### config.mk
export PLATFORM = asap7
export DESIGN_NAME = material_eval_seq_flat
export DESIGN_NICKNAME = d
export VERILOG_FILES = /design/src/rtl/chess_pkg.sv /design/src/rtl/material_eval_seq_if.sv /design/src/rtl/board_port_arb.sv /design/src/rtl/material_eval_seq.sv /design/src/flat_wrapper.sv
export SDC_FILE = /design/constraint.sdc
export NUM_CORES = 1
export LEC_CHECK = 0
export BUFFER_PORTS_ARGS = -buffer_cell BUFx2_ASAP7_75t_R
export CORE_MARGIN = 2
export CORE_UTILIZATION = 62
export CORNER = BC
export CTS_BUF_LIST = BUFx4_ASAP7_75t_R BUFx8_ASAP7_75t_R
export CTS_CLUSTER_SIZE = 8
export DETAILED_ROUTE_END_ITERATION = 12
export HOLD_SLACK_MARGIN = 15.0
export PLACE_DENSITY = 0.85
export SLEW_MARGIN = 10
export SYNTH_ARGS = -nofsm -noshare
export SYNTH_HDL_FRONTEND = slang
export SYNTH_SLANG_ARGS = --single-unit
### constraint.sdc
# times in ps, capacitances in fF
create_clock -name clk -period 300 [get_ports clk]
set_clock_uncertainty 10 [all_clocks]
set_input_delay 45 -clock clk [delete_from_list [all_inputs] [get_ports clk]]
set_output_delay 45 -clock clk [all_outputs]
set_load 1 [all_outputs]
### src/rtl/chess_pkg.sv
`default_nettype none
// ============================================================================
// Module      : chess_pkg
// Description : Shared board constants, piece encoding and material values
//               for the material evaluator and its board-port arbiter.
// Contents    : SQUARES / ADDR_W / PIECE_W / SCORE_W / STARVE_LIMIT,
//               colour constants, piece_type_e, piece_t {color, ptype},
//               piece_value(), evaluator FSM state enum.
// Revision    : 1.0 - initial release
// ============================================================================
package chess_pkg;

  localparam int SQUARES      = 64;
  localparam int ADDR_W       = $clog2(SQUARES);
  localparam int PIECE_W      = 4;
  localparam int SCORE_W      = 16;
  localparam int STARVE_LIMIT = 4;

  localparam logic COLOR_WHITE = 1'b0;
  localparam logic COLOR_BLACK = 1'b1;

  typedef enum logic [2:0] {
    EMPTY   = 3'd0,
    PAWN    = 3'd1,
    KNIGHT  = 3'd2,
    BISHOP  = 3'd3,
    ROOK    = 3'd4,
    QUEEN   = 3'd5,
    KING    = 3'd6,
    INVALID = 3'd7
  } piece_type_e;

  typedef struct packed {
    logic        color;
    piece_type_e ptype;
  } piece_t;

  // King is scored 0: both sides always have one, so it never changes balance.
  function automatic logic [3:0] piece_value(input piece_type_e t);
    logic [3:0] v;
    v = 4'd0;
    case (t)
      PAWN:           v = 4'd1;
      KNIGHT, BISHOP: v = 4'd3;
      ROOK:           v = 4'd5;
      QUEEN:          v = 4'd10;
      default:        v = 4'd0;
    endcase
    return v;
  endfunction

  typedef enum logic [1:0] {
    ST_IDLE  = 2'd0,
    ST_SCAN  = 2'd1,
    ST_DRAIN = 2'd2,
    ST_DONE  = 2'd3
  } eval_state_e;

endpackage
`default_nettype wire

### src/rtl/material_eval_seq_if.sv
`default_nettype none
// ============================================================================
// Module      : material_eval_seq_if
// Description : Bundle between the evaluator, the search controller, the
//               move generator and the board RAM.
// Modports    : slave  - evaluator side (start/ram_rdata/mg_req/mg_addr in;
//                        busy/done/score/ram_rd_en/ram_addr/mg_gnt/mg_rvalid out)
//               master - environment side (mirror of slave)
// Revision    : 1.0 - initial release
// ============================================================================
interface material_eval_seq_if #(
  parameter int PIECE_W = chess_pkg::PIECE_W,
  parameter int SCORE_W = chess_pkg::SCORE_W,
  parameter int ADDR_W  = chess_pkg::ADDR_W
);
  logic                      start;
  logic                      busy;
  logic                      done;
  logic signed [SCORE_W-1:0] score;
  logic                      ram_rd_en;
  logic [ADDR_W-1:0]         ram_addr;
  logic [PIECE_W-1:0]        ram_rdata;
  logic                      mg_req;
  logic [ADDR_W-1:0]         mg_addr;
  logic                      mg_gnt;
  logic                      mg_rvalid;

  modport slave (
    input  start, ram_rdata, mg_req, mg_addr,
    output busy, done, score, ram_rd_en, ram_addr, mg_gnt, mg_rvalid
  );

  modport master (
    output start, ram_rdata, mg_req, mg_addr,
    input  busy, done, score, ram_rd_en, ram_addr, mg_gnt, mg_rvalid
  );
endinterface
`default_nettype wire

### src/rtl/board_port_arb.sv
`default_nettype none
// ============================================================================
// Module      : board_port_arb
// Description : Two-requester arbiter for the single board-RAM read port.
//               Move generator has priority; the evaluator wins when the
//               generator is idle or after STARVE_LIMIT consecutive denials.
// Ports       : clk, rst; eval_req/eval_addr, mg_req/mg_addr in;
//               ram_rd_en/ram_addr, mg_gnt/mg_rvalid, eval_gnt/eval_rvalid out
// Revision    : 1.0 - initial release
// ============================================================================
module board_port_arb #(
  parameter int ADDR_W       = 6,
  parameter int STARVE_LIMIT = 4
) (
  input  wire logic              clk,
  input  wire logic              rst,
  input  wire logic              eval_req,
  input  wire logic [ADDR_W-1:0] eval_addr,
  input  wire logic              mg_req,
  input  wire logic [ADDR_W-1:0] mg_addr,
  output logic                   ram_rd_en,
  output logic [ADDR_W-1:0]      ram_addr,
  output logic                   mg_gnt,
  output logic                   mg_rvalid,
  output logic                   eval_gnt,
  output logic                   eval_rvalid
);

  localparam int c_cnt_w = $clog2(STARVE_LIMIT + 1);

  logic [c_cnt_w-1:0] r_starve;
  logic               r_rd_vld;
  logic               r_owner_eval;

  // eval_req is only raised while scanning, so outside a scan mg_gnt == mg_req.
  always_comb begin
    eval_gnt    = eval_req && (!mg_req || (r_starve == c_cnt_w'(STARVE_LIMIT)));
    mg_gnt      = mg_req && !eval_gnt;
    ram_rd_en   = eval_gnt || mg_gnt;
    ram_addr    = eval_gnt ? eval_addr : mg_addr;
    mg_rvalid   = r_rd_vld && !r_owner_eval;
    eval_rvalid = r_rd_vld && r_owner_eval;
  end

  // Owner tag travels with the read so the returning data can be steered.
  always_ff @(posedge clk) begin
    if (rst) begin
      r_starve     <= '0;
      r_rd_vld     <= 1'b0;
      r_owner_eval <= 1'b0;
    end else begin
      r_rd_vld     <= ram_rd_en;
      r_owner_eval <= eval_gnt;
      if (eval_gnt) begin
        r_starve <= '0;
      end else if (eval_req && mg_req) begin
        r_starve <= r_starve + c_cnt_w'(1);
      end
    end
  end

endmodule
`default_nettype wire

### src/rtl/material_eval_seq.sv
`default_nettype none
// ============================================================================
// Module      : material_eval_seq
// Description : Sequenced material evaluator. On start, reads all squares of
//               the board RAM (sharing the port with the move generator) and
//               accumulates white-minus-black material into a signed score.
// Ports       : clk, rst (sync, active-high);
//               bus (material_eval_seq_if.slave): start/busy/done/score,
//               ram_rd_en/ram_addr/ram_rdata, mg_req/mg_addr/mg_gnt/mg_rvalid
// Revision    : 1.0 - initial release
// ============================================================================
module material_eval_seq
  import chess_pkg::*;
#(
  parameter int SQUARES      = chess_pkg::SQUARES,
  parameter int SCORE_W      = chess_pkg::SCORE_W,
  parameter int STARVE_LIMIT = chess_pkg::STARVE_LIMIT
) (
  input  wire logic          clk,
  input  wire logic          rst,
  material_eval_seq_if.slave bus
);

  localparam int c_addr_w = $clog2(SQUARES);
  localparam logic [c_addr_w-1:0] c_last_sq = c_addr_w'(SQUARES - 1);

  eval_state_e               r_state;
  eval_state_e               w_state_next;
  logic [c_addr_w-1:0]       r_idx;
  logic signed [SCORE_W-1:0] r_acc;
  logic signed [SCORE_W-1:0] r_score;
  logic signed [SCORE_W-1:0] w_acc_next;
  logic signed [SCORE_W-1:0] w_val_ext;
  piece_t                    w_piece;
  logic                      w_eval_req;
  logic                      w_eval_gnt;
  logic                      w_eval_rvalid;
  logic                      w_busy;
  logic                      w_done;

  board_port_arb #(
    .ADDR_W       (c_addr_w),
    .STARVE_LIMIT (STARVE_LIMIT)
  ) u_arb (
    .clk         (clk),
    .rst         (rst),
    .eval_req    (w_eval_req),
    .eval_addr   (r_idx),
    .mg_req      (bus.mg_req),
    .mg_addr     (bus.mg_addr),
    .ram_rd_en   (bus.ram_rd_en),
    .ram_addr    (bus.ram_addr),
    .mg_gnt      (bus.mg_gnt),
    .mg_rvalid   (bus.mg_rvalid),
    .eval_gnt    (w_eval_gnt),
    .eval_rvalid (w_eval_rvalid)
  );

  always_ff @(posedge clk) begin
    if (rst) begin
      r_state <= ST_IDLE;
    end else begin
      r_state <= w_state_next;
    end
  end

  always_comb begin
    w_state_next = r_state;
    w_eval_req   = 1'b0;
    w_done       = 1'b0;
    w_busy       = 1'b1;
    case (r_state)
      ST_IDLE: begin
        w_busy = 1'b0;
        if (bus.start) begin
          w_state_next = ST_SCAN;
        end
      end
      ST_SCAN: begin
        w_eval_req = 1'b1;
        if (w_eval_gnt && (r_idx == c_last_sq)) begin
          w_state_next = ST_DRAIN;
        end
      end
      ST_DRAIN: begin
        if (w_eval_rvalid) begin
          w_state_next = ST_DONE;
        end
      end
      ST_DONE: begin
        w_done       = 1'b1;
        w_state_next = ST_IDLE;
      end
      default: begin
        w_state_next = ST_IDLE;
      end
    endcase
  end

  // Piece value is zero-extended, then added or subtracted by colour.
  always_comb begin
    w_piece    = piece_t'(bus.ram_rdata);
    w_val_ext  = $signed({{(SCORE_W-4){1'b0}}, piece_value(w_piece.ptype)});
    w_acc_next = r_acc;
    case (w_piece.color)
      COLOR_WHITE: w_acc_next = r_acc + w_val_ext;
      COLOR_BLACK: w_acc_next = r_acc - w_val_ext;
      default:     w_acc_next = r_acc;
    endcase
  end

  // score is loaded with the final sum on entry to DONE so it is already
  // valid while done is high.
  always_ff @(posedge clk) begin
    if (rst) begin
      r_idx   <= '0;
      r_acc   <= '0;
      r_score <= '0;
    end else begin
      if ((r_state == ST_IDLE) && bus.start) begin
        r_idx <= '0;
        r_acc <= '0;
      end
      if (w_eval_gnt) begin
        r_idx <= r_idx + c_addr_w'(1);
      end
      if (w_eval_rvalid) begin
        r_acc <= w_acc_next;
      end
      if ((r_state == ST_DRAIN) && (w_state_next == ST_DONE)) begin
        r_score <= w_acc_next;
      end
    end
  end

  assign bus.busy  = w_busy;
  assign bus.done  = w_done;
  assign bus.score = r_score;

endmodule
`default_nettype wire

### src/flat_wrapper.sv
// flat-port wrapper written by rule: the top's interface ports become plain ports
module material_eval_seq_flat import chess_pkg::*;
#(
  parameter int SQUARES      = chess_pkg::SQUARES,
  parameter int SCORE_W      = chess_pkg::SCORE_W,
  parameter int STARVE_LIMIT = chess_pkg::STARVE_LIMIT
)
  (clk, rst, bus_start, bus_ram_rdata, bus_mg_req, bus_mg_addr, bus_busy, bus_done, bus_score, bus_ram_rd_en, bus_ram_addr, bus_mg_gnt, bus_mg_rvalid);
  material_eval_seq_if #(.SCORE_W(SCORE_W)) bus_i ();
  input  wire logic clk;
  input  wire logic rst;
  input wire logic [$bits(bus_i.start)-1:0] bus_start;
  input wire logic [$bits(bus_i.ram_rdata)-1:0] bus_ram_rdata;
  input wire logic [$bits(bus_i.mg_req)-1:0] bus_mg_req;
  input wire logic [$bits(bus_i.mg_addr)-1:0] bus_mg_addr;
  output wire logic [$bits(bus_i.busy)-1:0] bus_busy;
  output wire logic [$bits(bus_i.done)-1:0] bus_done;
  output wire logic [$bits(bus_i.score)-1:0] bus_score;
  output wire logic [$bits(bus_i.ram_rd_en)-1:0] bus_ram_rd_en;
  output wire logic [$bits(bus_i.ram_addr)-1:0] bus_ram_addr;
  output wire logic [$bits(bus_i.mg_gnt)-1:0] bus_mg_gnt;
  output wire logic [$bits(bus_i.mg_rvalid)-1:0] bus_mg_rvalid;
  assign bus_i.start = bus_start;
  assign bus_i.ram_rdata = bus_ram_rdata;
  assign bus_i.mg_req = bus_mg_req;
  assign bus_i.mg_addr = bus_mg_addr;
  assign bus_busy = bus_i.busy;
  assign bus_done = bus_i.done;
  assign bus_score = bus_i.score;
  assign bus_ram_rd_en = bus_i.ram_rd_en;
  assign bus_ram_addr = bus_i.ram_addr;
  assign bus_mg_gnt = bus_i.mg_gnt;
  assign bus_mg_rvalid = bus_i.mg_rvalid;
  material_eval_seq #(.SQUARES(SQUARES), .SCORE_W(SCORE_W), .STARVE_LIMIT(STARVE_LIMIT)) u_core (.clk(clk), .rst(rst), .bus(bus_i));
endmodule
Yosys cells after proc, flatten, opt, wreduce, memory -nomap -nowiden
Cells that the tools add are included.
{ "op_classes": {"eq_ne": 11, "bitwise": 1, "n_reduce_logical": 18, "mux": 14, "add_sub_neg": 4} }
{ "ops": {"columns": ["cell", "n"], "rows": [
  ["two-way mux 16 bit", 2],
  ["one-hot mux 16 bit (2 select lines)", 1],
  ["two-way mux 6 bit", 3],
  ["adder 16 x 5 -> 16 bit", 1],
  ["one-hot mux 4 bit (4 select lines)", 1],
  ["subtractor 16 x 5 -> 16 bit", 1],
  ["equality test 3 bit, second input constant", 3],
  ["logical AND 1 bit", 8],
  ["one-hot mux 2 bit (4 select lines)", 1],
  ["adder 6 x 1 -> 6 bit, second input constant", 1],
  ["equality test 2 bit, second input constant", 3],
  ["equality test 3 x 2 -> 1 bit, second input constant", 2],
  ["equality test 6 bit, second input constant", 1],
  ["two-way mux 2 bit", 3],
  ["nonzero test 2 bit", 2],
  ["OR reduction 2 bit", 2],
  ["adder 3 x 1 -> 3 bit, second input constant", 1],
  ["equality test 3 x 1 -> 1 bit, second input constant", 1],
  ["zero test 1 bit", 3],
  ["two-way mux 1 bit", 3],
  ["equality test 2 x 1 -> 1 bit, second input constant", 1],
  ["zero test 2 bit", 1],
  ["logical OR 1 bit", 2],
  ["NOT 1 bit", 1]
]} }
{ "totals": {"inputBits": 14, "out_inout_bits": 27, "regBits": 45, "word_cells": 55} }

Logic depth before layout (Yosys ltp)
{ "logic_depth": {"ltp_word": 8, "depth_mapped": 11, "depth_no_buf": 11} }

By module
Synthesis repeated with hierarchy kept, for this count alone.
{ "unflattened": {"cells_unflattened": 501, "hier_area_um2": 57.970} }
{ "modules_own_cells": {"columns": ["module", "cells_per_inst", "n_inst", "area_per_inst_um2", "seq_area_each_um2"], "rows": [
  ["material_eval_seq", 455, 1, 52.852, 11.664],
  ["board_port_arb", 46, 1, 5.118, 1.458]
]} }

Least setup slack after synthesis
OpenSTA, ideal clock, no wires.
{ "synth_timing": {"path_kind": "input to register", "start": "input bus_ram_rdata[0]", "end": "register u_core.r_acc[8]", "n_path_buf": 1, "setup_ps": 15.4, "arrival_ps": 261.5, "path_stages": 11, "required_time_ps": 274.6, "path_slack_ps": 13.1, "cell_sequence": "BUFx2 OA21x2 AOI21x1 OA22x2 FAx1 INVx1 AO32x1 AO32x1 XNOR2x2 OR4x1 OAI21x1"} }
{ "synth_between": {"elab_chain_cells": 6, "word_cells_on_any_way": 11, "cone_classes": "add/sub: 2; eq/ne: 5; mux: 3; reduce/logical: 1"} }
{ "synth_lines": {"columns": ["item", "line", "rtl"], "rows": [
  ["start, declared", "flat_wrapper.sv:13", "input wire logic [$bits(bus_i.ram_rdata)-1:0] bus_ram_rdata;"],
  ["equality test 3 x 2 -> 1 bit", "chess_pkg.sv:42", "case (t)"],
  ["OR reduction 2 bit", "chess_pkg.sv:42", null],
  ["one-hot mux 4 bit (4 select lines) (*)", "chess_pkg.sv:42", null],
  ["subtractor 16 x 5 -> 16 bit / adder 16 x 5 -> 16 bit (equally long branches)", "material_eval_seq.sv:107, material_eval_seq.sv:106", null],
  ["one-hot mux 16 bit (2 select lines) (*)", "material_eval_seq.sv:105", "case (w_piece.color)"],
  ["two-way mux 16 bit (*)", "material_eval_seq.sv:127", "if (w_eval_rvalid) begin"],
  ["end signal, assigned", "material_eval_seq.sv:128", "r_acc <= w_acc_next;"],
  ["end, declared", "material_eval_seq.sv:30", "logic signed [SCORE_W-1:0] r_acc;"]
]} }
Mark *: on every way between the ends. The rest lies on a longest branch, timed or not.
A chain may end at the register's enable or synchronous reset.

Worst setup path in the final report
{ "layout_timing": {"start": "register u_core.r_acc[4]", "end": "register u_core.r_acc[15]"} }
{ "layout_between": {"elab_chain_cells": 3, "word_cells_on_any_way": 4, "cone_classes": "add/sub: 2; mux: 2"} }
{ "layout_lines": {"columns": ["item", "line"], "rows": [
  ["subtractor 16 x 5 -> 16 bit / adder 16 x 5 -> 16 bit (equally long branches)", "material_eval_seq.sv:107, material_eval_seq.sv:106"],
  ["one-hot mux 16 bit (2 select lines) (*)", "material_eval_seq.sv:105"],
  ["two-way mux 16 bit (*)", "material_eval_seq.sv:127"]
]} }
Marked as above.

==> reports/metrics.csv <==
stage,metric,value,unit
sta,total_count_of_hold_check_failures_in_the_final_report,0,
clock_tree,clk_root_buffer_cell,BUFx4,
layout,antenna_cells,0,
clock_tree,postCtsHoldBufs,0,
clock_tree,tritoncts_clock_tree,built,
status,run_status,finished clean,
synth,postSynth.asyncResetShare,0,%
flow_run,count_of_max_cap_constraint_violations,0,
synth,post_synth_main_area_contributors,"DFFHQNx1 (24%), XNOR2x2 (7.5%), AO21x1 (6.2%)",
power_and_ir_drop,power_leakage,0.0416,uW
route,route.detailed.wl_per_inst,1.95,um
layout,flow.area_growth_from_synthesis,11.7,%
synth,postSynthNetCount,492,
synth,dominantRegCellSynth,DFFHQNx1,
sta,worst_slew_pin_slew,124,ps
synth,synth-seq-area-share,23.8,%
critical_path,worstPathCellList,INVx1 > OR3x1 > AO21x1 > AND3x1 > AO22x1 > OA31x2 > OA33x2 > XNOR2x1 > OAI22x1,
synth,syn_inst,477,
floorplanning,floorplan.die_area,181,um2
clock_tree,clkSinkCount,45,
critical_path,register_to_register_setup_slack,15,ps
sta,maxSlewViolCount,0,
layout,post-route-util,71.9,%
global_route,grt_max_degree,26,
sta,max_freq,3510,MHz
route,detail_route.drc_violations,0,
critical_path,critical_path.endpoint_type,register,
sta,grt_setup_unrepaired,false,
global_route,grt_first_pass_wirelength,1.91,mm
floorplanning,core_area,85.8,um2
floorplanning,chipHeight,13.4,um
critical_path,setup.worst_path.start_class,register,
route,drt_pass_1_iters,4,
synth,netlist_area,55.2,um2
floorplanning,start_util,64.4,%
sta,setup_violations,0,
critical_path,crit_path_max_fo,11,
synth,netlist.top_cell.by_area,DFFHQNx1,
layout,layout-drive-gt1-share,38.2,%
clock_tree,cts-root-to-sink-buffers,2,
route,drt-initial-drc-count,195,
route,viasPerCell,7.40,
synth,yosys.cell_types.count,39,
critical_path,delay_heaviest_family_cp,compound AO/OA/AOI/OAI gates,
clock_tree,number_of_buffers_created_by_cts,5,
critical_path,cp_slowest_cell,DFFHQNx1,
floorplanning,die_width,13.4,um
critical_path,timing.setup.critical_path_class,register to register,
route,ant_nets,0,
critical_path,critical_path.max_stage_delay,68,ps
synth,postSynthAreaPerCell,0.116,um2
sta,timing.max_slew.rel_slack,61.1,%
synth,yosys-top-cells-count,"DFFHQNx1 (45), INVx1 (45), AO21x1 (39), OR3x1 (39), NAND2x1 (37)",
clock_tree,clock_slew_at_the_register_clock_pins_of_the_worst_setup_and_hold_paths,24,ps
sta,finalCriticalPeriod,285,ps
power_and_ir_drop,fin_total_pwr,552,uW
placed_design,placed_cells_incl_taps,582,
floorplanning,pin_count,41,
placed_design,place.gp.congestion,0.596,
synth,synth_top_area_share,23.8,%
sta,timing.setup.tns,0,ps
critical_path,worst_ep_required_time,320,ps
global_route,via_count_of_the_first_global_routing_pass,4036,
route,routed-via-count,4381,
global_route,global_route.usage.total,7.79,%
placed_design,post-dp-hpwl,911,um
clock_tree,cts-htree-levels,2,
layout,non_filler_cells_final,592,
clock_tree,worstSkewPairLatency,45,ps
critical_path,critPathArrivalTime,305,ps
floorplanning,rows,34,
synth,synth.ff_latch_count,45,
min_path,min_path_type,primary input to register,
layout,nets,538,
critical_path,crit_buf_inv,1,
synth,yosysWarningCount,1,
global_route,grt.overflow.total,0,
power_and_ir_drop,vdd_drop_max,2.90,mV
sta,final.period_utilization,94.9,%
power_and_ir_drop,power_per_cell_area,8950,nW/um2
placed_design,io_buffer_count,40,
route,drt_wl_total,1.16,mm
layout make-up:
type                       count  area, um2
clock inverter                 2      0.408
sequential                    45       13.1
inverter                      46       2.04
timing repair buffer          76       6.24
clock buffer                   6      0.685
multi-input combinational    349       37.2
tap                           68       1.98
fill                         470       24.1
final timing paths:
kind	start	endpoint	depth (start not counted)
worst max-delay path	u_core.r_acc[4]	u_core.r_acc[15]	9
worst min-delay path	bus_mg_req	u_core.u_arb.r_starve[1]	3
worst max register to register	u_core.r_acc[4]	u_core.r_acc[15]	9
worst min register to register	u_core.r_acc[15]	u_core.r_acc[15]	1
registers in the layout (all words and copies together), names as in the netlist:
register,flops
u_core.r_acc,16
u_core.u_arb.r_rd_vld,1
u_core.bus.score,16
u_core.r_state,2
u_core.u_arb.r_starve,3
u_core.u_arb.r_owner_eval,1
u_core.r_idx,6
per-layer routing:
layer,global-route usage [%],routed length (um)
M2,17.8,420
M5,1.71,27
M7,0,0
M4,1.32,111
M3,16.5,595
M6,0,0
timing repair:
item	in CTS	in global routing
endpoints found under the setup margin	0	2
setup buffers	0	2
resized for setup	0	1
through the flow:
| step | setup slack, ps | hold WS [ps] | cell area [um2] |
|---|---|---|---|
| 2_1_floorplan | 13.1 | 28.0 | 55.2 |
| 3_3_place_gp | 8.08 | 29.1 | 60.4 |
| 3_5_place_dp | 5.08 | 29.5 | 60.4 |
| 4_1_cts | 3.71 | 21.6 | 61.5 |
| 5_1_grt | 9.61 | 21.6 | 61.7 |
| 6_report | 15.4 | 22.3 | 61.7 |
placed cells by master (no fill, tap or decap), types with 3 or more instances in the layout:
cell type  Yosys  routed
INVx1         45      45
DFFHQNx1      45      44
BUFx2         32      40
AO21x1        39      39
OR3x1         39      39
NAND2x1       37      37
NOR2x1        35      35
BUFx3          3      33
OA21x2        27      27
XNOR2x2       26      26
AOI21x1       22      22
AND2x2        17      17
OR2x2         17      17
OA211x2       13      13
AND3x1        10      10
OR4x1         10      10
OAI22x1        8       8
AND4x1         7       7
OAI21x1        5       5
OA222x2        5       5
BUFx4          0       5
OA22x2         4       4
AO221x1        4       4
AO32x1         3       3
NAND3x1        3       3
BUFx6f         2       3
cells by family (layout without fill, tap and decap cells):
logic type	after synthesis	in the layout	share of synthesized area [%]
xor+xnor	29	29	8.47
compound gates	139	139	28.7
buf+inv	83	130	8.92
fa+ha+maj	1	1	0.369
flops	45	45	23.8
simple gates	180	180	29.7
where the power goes:
group	switching, uW	internal (uW)
logic	88.2	87.4
registers	5.31	228
clock network	82.1	60.6
worst min-delay path, delay by kind of cell:
kind	cells	cell delay, ps
buffers and inverters	1	15
AO/OA/AOI/OAI	1	15
AND/OR/NAND/NOR	1	13
Power figures use the tool's default switching activity.
